===== src/rtl/univ_shift_reg_burst.sv =====
// Universal shift register with eight single-step modes and a start-triggered
// N-step burst shifter reporting busy/done.
module univ_shift_reg_burst #(
    parameter int unsigned WIDTH = 8,
    parameter int unsigned CNT_W = 4
) (
    input  logic             clk_i,
    input  logic             reset_i,
    input  logic             ena_i,
    input  logic [2:0]       mode_i,
    input  logic [WIDTH-1:0] d_i,
    input  logic             s_in_l_i,
    input  logic             s_in_r_i,
    input  logic             start_i,
    input  logic [CNT_W-1:0] burst_len_i,
    input  logic             burst_dir_i,
    output logic [WIDTH-1:0] q_o,
    output logic             s_out_msb_o,
    output logic             s_out_lsb_o,
    output logic             busy_o,
    output logic             done_o
);

    typedef enum logic [1:0] {
        StIdle,
        StRun,
        StDone
    } state_e;

    state_e           state_q;
    logic [WIDTH-1:0] q_q;
    logic [CNT_W-1:0] cnt_q;
    logic             dir_q;
    logic             busy_q;
    logic             done_q;

    logic [WIDTH-1:0] shl_d;
    logic [WIDTH-1:0] shr_d;
    logic [WIDTH-1:0] q_burst_d;
    logic [WIDTH-1:0] q_mode_d;

    always_comb begin
        shl_d     = {q_q[WIDTH-2:0], s_in_l_i};
        shr_d     = {s_in_r_i, q_q[WIDTH-1:1]};
        q_burst_d = dir_q ? shr_d : shl_d;
        q_mode_d  = q_q;
        case (mode_i)
            3'b000: q_mode_d = q_q;
            3'b001: q_mode_d = shl_d;
            3'b010: q_mode_d = d_i;
            3'b011: q_mode_d = shr_d;
            3'b100: q_mode_d = {q_q[WIDTH-2:0], q_q[WIDTH-1]};
            3'b101: q_mode_d = {q_q[0], q_q[WIDTH-1:1]};
            3'b110: q_mode_d = {q_q[WIDTH-1], q_q[WIDTH-1:1]};
            3'b111: q_mode_d = '0;
        endcase
    end

    always_ff @(posedge clk_i or posedge reset_i) begin
        if (reset_i) begin
            state_q <= StIdle;
            q_q     <= '0;
            cnt_q   <= '0;
            dir_q   <= 1'b0;
            busy_q  <= 1'b0;
            done_q  <= 1'b0;
        end else begin
            case (state_q)
                StIdle: begin
                    if (ena_i) begin
                        // An accepted start takes priority over mode; q holds.
                        if (start_i && (burst_len_i != '0)) begin
                            state_q <= StRun;
                            cnt_q   <= burst_len_i;
                            dir_q   <= burst_dir_i;
                            busy_q  <= 1'b1;
                        end else begin
                            q_q <= q_mode_d;
                        end
                    end
                end
                StRun: begin
                    if (ena_i) begin
                        q_q   <= q_burst_d;
                        cnt_q <= cnt_q - CNT_W'(1);
                        if (cnt_q == CNT_W'(1)) begin
                            state_q <= StDone;
                            busy_q  <= 1'b0;
                            done_q  <= 1'b1;
                        end
                    end
                end
                StDone: begin
                    // Leaves DONE unconditionally so done is always one cycle.
                    state_q <= StIdle;
                    done_q  <= 1'b0;
                end
                default: begin
                    state_q <= StIdle;
                    busy_q  <= 1'b0;
                    done_q  <= 1'b0;
                end
            endcase
        end
    end

    assign q_o         = q_q;
    assign s_out_msb_o = q_q[WIDTH-1];
    assign s_out_lsb_o = q_q[0];
    assign busy_o      = busy_q;
    assign done_o      = done_q;

endmodule


===== config.mk =====
export PLATFORM = ihp-sg13g2
export DESIGN_NAME = univ_shift_reg_burst
export DESIGN_NICKNAME = d
export VERILOG_FILES = /design/src/rtl/univ_shift_reg_burst.sv
export SDC_FILE = /design/constraint.sdc
export NUM_CORES = 1
export LEC_CHECK = 0
export BUFFER_PORTS_ARGS = -buffer_cell sg13g2_buf_2
export CORE_MARGIN = 20
export CORE_UTILIZATION = 45
export DETAILED_ROUTE_END_ITERATION = 8
export PLACE_DENSITY_LB_ADDON = 0.1
export SLEW_MARGIN = 10
export SYNTH_ARGS = -nofsm -noshare
export SYNTH_HDL_FRONTEND = slang
export SYNTH_SLANG_ARGS = --single-unit

===== constraint.sdc =====
create_clock -name clk_i -period 2.7 [get_ports clk_i]
set_input_delay 0.405 -clock clk_i [delete_from_list [all_inputs] [get_ports clk_i]]
set_output_delay 0.405 -clock clk_i [all_outputs]
set_load 0.01 [all_outputs]

* Yosys cells after proc, flatten, opt, wreduce, memory -nomap -nowiden *
Cells that the tools add are included.

word-level totals
  memories = 0
  input bits = 22
  bits in registers = 17
  latch bits = 0
  output and inout port bits = 12
  memory bits (writable) = 0
  logic and storage cells = 62
  ROM bits = 0

cells by class
  div/mod/pow operators = 0
  magnitude comparators = 0
  $mul = 0
  reduce and logical (&&, ||, !) cells = 12
  add/subtract/negate cells = 1
  shift operators = 0
  eq/ne operators = 17
  multiplexer cells = 23
  bitwise logic cells = 2

operator list
  cell                                               number
  one-hot mux 8 bit (7 select lines)                 1
  two-way mux 8 bit                                  4
  one-hot mux 8 bit (2 select lines)                 1
  inequality test 2 bit (second input constant)      7
  == test 3 bit (second input constant)              4
  two-way mux 4 bit                                  3
  AND reduction 5 bit                                2
  two-way mux 2 bit                                  4
  one-hot mux 4 bit (2 select lines)                 1
  AND reduction 4 bit                                2
  == test 3 x 2 -> 1 bit (second input constant)     2
  two-way mux 1 bit                                  6
  AND reduction 3 bit                                2
  AND reduction 6 bit                                1
  == test 4 x 1 -> 1 bit (second input constant)     1
  one-hot mux 2 bit (2 select lines)                 1
  nonzero test 4 bit                                 1
  subtractor 4 x 1 -> 4 bit (second input constant)  1
  == test 3 x 1 -> 1 bit (second input constant)     1
  zero test 3 bit                                    1
  one-hot mux 1 bit (3 select lines)                 1
  == test 2 x 1 -> 1 bit (second input constant)     1
  == test 2 bit (second input constant)              1
  zero test 2 bit                                    1
  4 further kinds                                    5

* Depth between registers and ports, before layout *
Gate-level depths: netlist of the first run.

  word-level depth = 5
  depth in mapped cells = 6
  gate-level depth less buffers = 4

* Worst setup path before layout of the first run *
Ideal clock, no wire load.

  kind = input to register
  start point = input burst_len_i[2]
  end point = register q_q[3], in the netlist q_o[3]
  stages on the path = 5
  data required time = 2572 ps
  buffers on the path = 1
  library setup time = 128 ps
  arrival = 1135 ps
  path slack = 1437 ps
  path through = or4_1 a221oi_1 buf_2 o21ai_1 o21ai_1

on the way
  word-level cells in the longest chain between the ends = 4

RTL lines
  what                                    line  text
  start, declared                         15    input logic [CNT_W-1:0] burst_len_i,
  nonzero test 4 bit                      72    if (start_i && (burst_len_i != '0)) begin
  logical AND 1 bit                       72
  inequality test 2 bit (no source line)  n/a
  AND reduction 5 bit (no source line)    n/a
  end signal, assigned                    78    q_q <= q_mode_d;
  end signal, assigned                    84    q_q <= q_burst_d;
  end, declared                           31    logic [WIDTH-1:0] q_q;

No other way between the ends.
A chain may end at the register's enable or synchronous reset.

* Worst setup path in the final report of the first run *
Ends and elaborated chain as after synthesis.

==> out/qor.csv, run 1 <==
metric,value,unit
cp_slowest_cell,a221oi_1,
die_h,111.4,microns
drtPass1Iterations,4,
rsz0062_at_grt,false,
irDropWorstVdd,2.602,mV
max_stage_delay,0.35,ns
fin_tns_setup,0,ns
synthDistinctLibCells,25,
io_pins,34,
insertion_delay,0.18,ns
yosys.area_share.simple,0.2532,
ys_warn_count,1,
tapCellCount,0,
syn_avg_cell_area,14.52,sq um
row_count,18,
cellLeakagePower,147.0,nW
grt_max_degree,9,
ant_nets,0,
pre_cts_ws,1.102,ns
synth_top_area_frac,0.3632,
vias,1265,
n_antenna_cell,0,
cts_inserted_buffers,5,
grt_pass1_wl,7970,microns
via_per_inst,6.325,
cts.clk_slew.worst_paths,0.04,ns
path_common_cell,o21ai_1,
report.final.slew_viol_count,0,
worstPathRequired,2.75,ns
drive_gt1_frac,0.1900,
cp-endpoint,q_o[3],
path_max_fanout,8,
ctsHoldBuffers,0,
clock.fmax,708.3,MHz
dr_wl_metal3,2362,microns
worstMarginPinSlew,0.3808,ns
reg2reg_depth,5,
gp_congestion,0.5066,
ys.flop_type,dfrbpq_1,
cts.sinks,17,
start_util,0.4745,
grt_pass1_vias,1306,
dp_cells,192,
mostFrequentLayoutCells,"o21ai_1, buf_2, dfrbpq_1",
htree_levels,2,
dieArea,12410,sq um
synth_xor_area_frac,0.01266,
start_kind,input pin,
dpl.hpwl,3983,microns
antenna_found_initial,0,
yosysSeqAreaShare,0.3632,
drv_fanout,0,
cts_tree,built,
finalNetCount,221,
final_common_cell,o21ai_1,
synth_fp_nets,180,
rrSetupSlack,1.47,ns
dieWidth,111.4,microns
io_buffers,33,
drcViolationCount,0,
clock_skew,0.001933,ns
startpoint,burst_len_i[2],
postCtsSetupRepairBufs,0,
rr_endpoint,q_o[3],
wl_per_cell,24.81,microns
routed-wl-metal4,91,microns
muxShareOfSynthArea,0.1108,
worstSetupEndpointType,register,
root_buffer,buf_4,
synth_compound_area_frac,0.2064,
hold_viol_final,0,
syn_area,2293,sq um
post-route-period-util,0.5229,
syn_inst,158,
arrival,1.46,ns
coreArea,4834,sq um
grt_overflow,0,
criticalPathCategory,input pin to register,
synth_comb_area_leader,simple AND/OR/NAND/NOR gates,
grt_usage,0.05780,
syn_to_final_growth,16.22,%
regToRegStartpoint,state_q[0],
synth_top_area_cell,dfrbpq_1,
path_cells,buf_2 -> or4_1 -> a221oi_1 -> buf_1 -> o21ai_1 -> o21ai_1,
fin_cells,200,
min_period,1.412,ns
outcome,"complete, no violations",
drt_iter0_markers,85,
ys_ff_latch,17,
max_cap_viol_count,0,
cts_buffer_depth,2,
powerDensity,452.4,nW/um^2
cts_resized,0,
hold_path_class,register to register,
relSlewSlack,0.8481,
drt-total-wl,4962,microns
synthTopCellsByArea,"dfrbpq_1, o21ai_1, mux2_1",
setup_viol,0,
routedLengthmetal2,2489,microns
fin_ws,1.288,ns
==> cells by family after synthesis <==
logic type      count (synthesis)
mux                            14
xor+xnor                        2
buf+inv                        15
simple gates                   62
compound gates                 48
flops                          17
==> area by class of cell <==
cell class / instances / area [sq um]
repair buffers: 44 / 379.2
clock inverters: 3 / 16.33
inverters: 5 / 27.22
fillers: 293 / 2168
flip-flops and latches: 17 / 832.8
multi-input cells: 126 / 1337
clock buffers: 5 / 72.58
==> Yosys cell counts, drive strengths merged, types with 2 or more instances <==
cell type and number:
o21ai 34, and2 4, and4 4, a21oi 4, or2 2, nor2b 6, nand2 9, a221oi 5
or4 2, nand3b 3, buf 10, inv 5, nand2b 14, nor2 6, nand3 10, mux2 14
a22oi 4, dfrbpq 17
==> worst min path at each step <==
stage / startpoint / end / slack (ns) / cells past startpoint
2_1_floorplan: cnt_q[3] / cnt_q[3] / 0.28 / 2
4_1_cts: done_o / done_o / 0.30 / 2
3_5_place_dp: done_o / done_o / 0.29 / 2
3_3_place_gp: done_o / done_o / 0.28 / 2
6_report: done_o / done_o / 0.30 / 2
5_1_grt: done_o / done_o / 0.32 / 2
==> worst max-delay path: cells and delay by family <==
kind / cells / cell delay [ns]
AOI/OAI and AO/OA: 3 / 0.52
buffers and inverters: 2 / 0.28
and+or+nand+nor: 1 / 0.24
==> through the flow <==
step           hold slack [ns]  area, sq um    util  total power, mW
2_1_floorplan           0.2779         2293       -           0.9295
3_3_place_gp            0.2801         2576  0.5330            1.072
3_5_place_dp            0.2915         2576  0.5330            1.081
4_1_cts                 0.3039         2665  0.5514            1.215
5_1_grt                 0.3164         2665  0.5514            1.291
6_report                0.2978         2665  0.5514            1.206
==> registers in the layout, indices dropped and copies added (netlist names) <==
register and flops:
busy_o 1, state_q 2, dir_q 1, q_o 8
cnt_q 4, done_o 1
==> power by group <==
group          internal (mW)  switching [mW]
clock                 0.0712          0.0580
combinational          0.241           0.243
sequential             0.501          0.0923
==> layer usage <==
layer	vias to the layer above	part of all wire	global-route usage
Metal3	27	0.48	0.1008
Metal2	571	0.50	0.1344
Metal4	4	0.018	0
Metal1	663	-	-
Metal5	-	0.0038	0
No activity file was read; power rests on OpenSTA's default activity.
==> run 2, diff against run 1 <==
==> constraint.sdc (replaced) <==
create_clock -name clk_i -period 1.2 [get_ports clk_i]
set_input_delay 0.18 -clock clk_i [delete_from_list [all_inputs] [get_ports clk_i]]
set_output_delay 0.18 -clock clk_i [all_outputs]
set_load 0.01 [all_outputs]
==> out/qor.csv, run 2 (synthesized netlist as in run 1, its figures left out) <==
metric,value,unit,change
outcome,"complete, no violations",,unchanged
grt_overflow,0,,unchanged
rrSetupSlack,0.15,ns,was 1.47 ns
tapCellCount,0,,unchanged
drcViolationCount,0,,unchanged
clock_skew,0.008200,ns,was 0.001933 ns
grt_usage,0.05923,,was 0.05780
relSlewSlack,0.9042,,was 0.8481
dieWidth,111.4,microns,unchanged
regToRegStartpoint,state_q[1],,was state_q[0]
wl_per_cell,25.25,microns,was 24.81 microns
worstSetupEndpointType,register,,unchanged
root_buffer,buf_4,,unchanged
swShare,0.3322,,was 0.3259
ant_nets,0,,unchanged
hold_path_class,input pin to register,,was register to register
arrival,1.11,ns,was 1.46 ns
die_h,111.4,microns,unchanged
reg2reg_depth,5,,unchanged
power_frac_comb,0.402,,was 0.401
rr_endpoint,q_o[3],,unchanged
via_per_inst,6.348,,was 6.325
insertion_delay,0.19,ns,was 0.18 ns
seqPwrFrac,0.487,,was 0.492
clock.fmax,949.3,MHz,
postCtsSetupRepairBufs,0,,unchanged
mostFrequentLayoutCells,"buf_2, o21ai_1, dfrbpq_1",,"was o21ai_1, buf_2, dfrbpq_1"
dpl.hpwl,4142,microns,was 3983 microns
io_pins,34,,unchanged
report.final.slew_viol_count,0,,unchanged
p_int,1.842,mW,was 0.8127 mW
cp-endpoint,q_o[3],,unchanged
worstMarginPinSlew,0.2403,ns,was 0.3808 ns
cellLeakagePower,142.0,nW,was 147.0 nW
totalPowerFinal,2.759,mW,was 1.206 mW
antenna_found_initial,0,,unchanged
start_util,0.4745,,unchanged
fin_area,2720,sq um,was 2665 sq um
grt_pass1_vias,1294,,was 1306
ctsHoldBuffers,0,,unchanged
finalNetCount,228,,was 221
criticalPathCategory,register to register,,was input pin to register
post-route-period-util,0.8778,,
vias,1314,,was 1265
n_fill_cell,289,,was 293
path_max_fanout,8,,unchanged
io_buffers,33,,unchanged
htree_levels,2,,unchanged
row_count,18,,unchanged
n_antenna_cell,0,,unchanged
powerDensity,1014,nW/um^2,was 452.4 nW/um^2
switchingPower,0.9164,mW,was 0.3930 mW
final_common_cell,buf_2,,was o21ai_1
cts_inserted_buffers,5,,unchanged
cts_resized,0,,unchanged
drt_iter0_markers,97,,was 85
cts_buffer_depth,2,,unchanged
rsz0062_at_grt,false,,unchanged
min_period,1.053,ns,
placed_cell_area,2631,sq um,was 2576 sq um
clkPwrFrac,0.111,,was 0.107
syn_to_final_growth,18.59,%,was 16.22%
dieArea,12410,sq um,unchanged
grt_pass1_wl,8143,microns,was 7970 microns
coreArea,4834,sq um,unchanged
drv_fanout,0,,unchanged
cts.sinks,17,,unchanged
drive_gt1_frac,0.1932,,was 0.1900
startpoint,state_q[1],,was burst_len_i[2]
hold_viol_final,0,,unchanged
cts_tree,built,,unchanged
gp_congestion,0.5153,,was 0.5066
largest_reg_flops,8,,unchanged
worstPathRequired,1.26,ns,was 2.75 ns
drtPass1Iterations,4,,unchanged
fin_tns_setup,0,ns,unchanged
setup_viol,0,,unchanged
cts.clk_slew.worst_paths,0.05,ns,was 0.04 ns
grt_max_degree,9,,unchanged
irDropWorstVdd,11.63,mV,was 2.602 mV
max_cap_viol_count,0,,unchanged
drt-total-wl,5227,microns,was 4962 microns
start_kind,register,,was input pin
## run 2: worst min path at each step
stage,cells past startpoint,end,from,slack [ns]
3_5_place_dp,2,done_o,done_o,0.28
2_1_floorplan,2,cnt_q[3],cnt_q[3],0.28
6_report,2,dir_q,burst_dir_i,0.19
5_1_grt,2,dir_q,burst_dir_i,0.18
3_3_place_gp,2,done_o,done_o,0.28
4_1_cts,2,dir_q,burst_dir_i,0.18
## run 2: per-stage QoR
stage               std cells  hold slack (ns)  setup slack [ns]  utilization
floorplan                 158           0.2779            0.1621            -
global placement          199           0.2815           0.06750       0.5443
detailed placement        199           0.2815           0.03143       0.5443
CTS                       207           0.1825            0.1418       0.5627
global route              207           0.1813           0.06468       0.5627
finish                    207           0.1887            0.1466       0.5627
## run 2: routing by layer
layer,up-vias,wire (microns),track usage
Metal1,678,-,-
Metal4,0,141,0
Metal5,-,0,0
Metal3,32,2399,0.09784
Metal2,604,2687,0.1450
## run 2: power by group through the flow
stage                     sequential, mW  clock [mW]  combinational, mW
final                               1.34       0.306               1.11
after CTS                           1.34       0.312               1.11
after detailed placement            1.35           0               1.11
after floorplan                     1.31           0              0.785
after global placement              1.34           0               1.08
after global routing                1.37       0.334               1.22
## run 2: worst max-delay path: stages (launching register included)
cell      delay, ns
dfrbpq_1       0.24
nand2b_1       0.16
a221oi_1       0.15
buf_1          0.20
o21ai_1        0.08
o21ai_1        0.09
## run 2: final cells by class
type	count	area [sq um]	share of cell area
Timing Repair Buffer	51	433.6	0.1594
Clock buffer	5	72.58	0.02668
Inverter	5	27.22	0.01001
Sequential cell	17	832.8	0.3062
Multi-Input combinational cell	126	1337	0.4917
Clock inverter	3	16.33	0.006004
==> run 3, diff against run 2 <==
--- a/config.mk
+++ b/config.mk
@@ -6,6 +6,7 @@
 export NUM_CORES = 1
 export LEC_CHECK = 0
 export BUFFER_PORTS_ARGS = -buffer_cell sg13g2_buf_2
+export CORE_ASPECT_RATIO = 1.1
 export CORE_MARGIN = 20
 export CORE_UTILIZATION = 45
 export DETAILED_ROUTE_END_ITERATION = 8
==> out/qor.csv, run 3 (synthesized netlist as in run 1, its figures left out) <==
metric,value,unit,change
antenna_found_initial,0,,unchanged
worstSetupEndpointType,register,,unchanged
report.final.slew_viol_count,0,,unchanged
rsz0062_at_grt,false,,unchanged
dr_wl_metal3,2170,microns,was 2399 microns
utilization,0.5674,,was 0.5627
cts_inserted_buffers,5,,unchanged
outcome,"complete, no violations",,unchanged
totalPowerFinal,2.755,mW,was 2.759 mW
root_buffer,buf_4,,unchanged
coreArea,4861,sq um,was 4834 sq um
clock_skew,0.005941,ns,was 0.008200 ns
worstMarginPinSlew,0.2150,ns,was 0.2403 ns
io_buffers,33,,unchanged
grt_pass1_vias,1310,,was 1294
finalNetCount,228,,unchanged
dpl.hpwl,4065,microns,was 4142 microns
start_kind,register,,unchanged
cts.clk_slew.worst_paths,0.04,ns,was 0.05 ns
drive_gt1_frac,0.2029,,was 0.1932
n_fill_cell,289,,unchanged
routedLengthmetal2,2666,microns,was 2687 microns
drv_fanout,0,,unchanged
row_count,19,,was 18
worstPathRequired,1.25,ns,was 1.26 ns
dieArea,12410,sq um,about the same
dieWidth,108.1,microns,was 111.4 microns
wl_per_cell,24.24,microns,was 25.25 microns
grt_max_degree,9,,unchanged
cts.sinks,17,,unchanged
cellLeakagePower,144.5,nW,was 142.0 nW
cts_tree,built,,unchanged
drcViolationCount,0,,unchanged
vias,1259,,was 1314
die_h,114.9,microns,was 111.4 microns
min_period,1.038,ns,was 1.053 ns
routed-wl-metal4,181,microns,was 141 microns
cts_buffer_depth,2,,unchanged
ant_nets,0,,unchanged
drt-total-wl,5018,microns,was 5227 microns
postCtsSetupRepairBufs,0,,unchanged
hold_viol_final,0,,unchanged
top_layer,Metal4,,unchanged
setup_viol,0,,unchanged
path_max_fanout,8,,unchanged
drtPass1Iterations,4,,unchanged
cts_resized,0,,unchanged
largest_reg_flops,8,,unchanged
ctsHoldBuffers,0,,unchanged
via_per_inst,6.082,,was 6.348
arrival,1.09,ns,was 1.11 ns
criticalPathCategory,register to register,,unchanged
grt_overflow,0,,unchanged
max_cap_viol_count,0,,unchanged
syn_to_final_growth,20.25,%,was 18.59%
drt_iter0_markers,54,,was 97
htree_levels,2,,unchanged
hold_path_class,input pin to register,,unchanged
fin_tns_setup,0,ns,unchanged
gp_congestion,0.5119,,was 0.5153
grt_pass1_wl,8035,microns,was 8143 microns
start_util,0.4718,,was 0.4745
io_pins,34,,unchanged
insertion_delay,0.19,ns,about the same
grt_usage,0.05852,,was 0.05923
mostFrequentLayoutCells,"o21ai_1, buf_2, dfrbpq_1",,"was buf_2, o21ai_1, dfrbpq_1"
relSlewSlack,0.9143,,was 0.9042
post-route-period-util,0.8647,,was 0.8778
n_antenna_cell,0,,unchanged
powerDensity,998.8,nW/um^2,was 1014 nW/um^2
irDropWorstVdd,11.99,mV,was 11.63 mV
tapCellCount,0,,unchanged
clock.fmax,963.8,MHz,was 949.3 MHz
-- run 3: cell count changes in the layout (fill, tap and decap cells not counted) --
cell / delta
buf_1: -2
buf_8: +2
buf_2: -1
buf_4: +1
-- run 3: stage by stage --
step                      cell area, sq um  hold WS [ns]  instances  setup WS (ns)
final                                 2758        0.1852        207         0.1624
after global routing                  2758        0.1710        207        0.06316
after floorplan                       2293        0.2779        158         0.1621
after CTS                             2758        0.1751        207         0.1754
after global placement                2669        0.2911        199        0.07461
after detailed placement              2669        0.2975        199        0.03937
-- run 3: worst paths after layout --
path	cells after the start	slack (ns)	end	start
worst max-delay path	5	0.16	q_o[2]	state_q[0]
worst min-delay path	2	0.19	dir_q	burst_dir_i
worst max register to register	5	0.16	q_o[2]	state_q[0]
worst min register to register	2	0.30	done_o	done_o
max in group asynchronous	3	0.68	q_o[1]	reset_i
min in group asynchronous	2	0.28	dir_q	reset_i
-- run 3: final cells by class --
type,count,area [sq um],share of cell area
Clock buffer,5,72.58,0.02632
Timing Repair Buffer,51,471.7,0.1711
Inverter,5,27.22,0.009868
Clock inverter,3,16.33,0.005921
Sequential cell,17,832.8,0.3020
Multi-Input combinational cell,126,1337,0.4849
-- run 3: routing by layer --
metal | track usage | vias up
Metal3 | 0.08762 | 34
Metal2 | 0.1588 | 543
Metal1 | - | 682
Metal5 | 0 | -
Metal4 | 0 | 0
-- run 3: critical path, stage by stage (launching register included) --
cell and delay (ns):
dfrbpq_1 0.26, nor2_1 0.08, a221oi_1 0.23, buf_1 0.18, o21ai_1 0.07, o21ai_1 0.09
-- run 3: power by group --
| group | internal, mW | total [mW] | switching, mW |
|---|---|---|---|
| clock network | 0.160 | 0.300 | 0.140 |
| logic | 0.562 | 1.11 | 0.544 |
| registers | 1.13 | 1.35 | 0.222 |
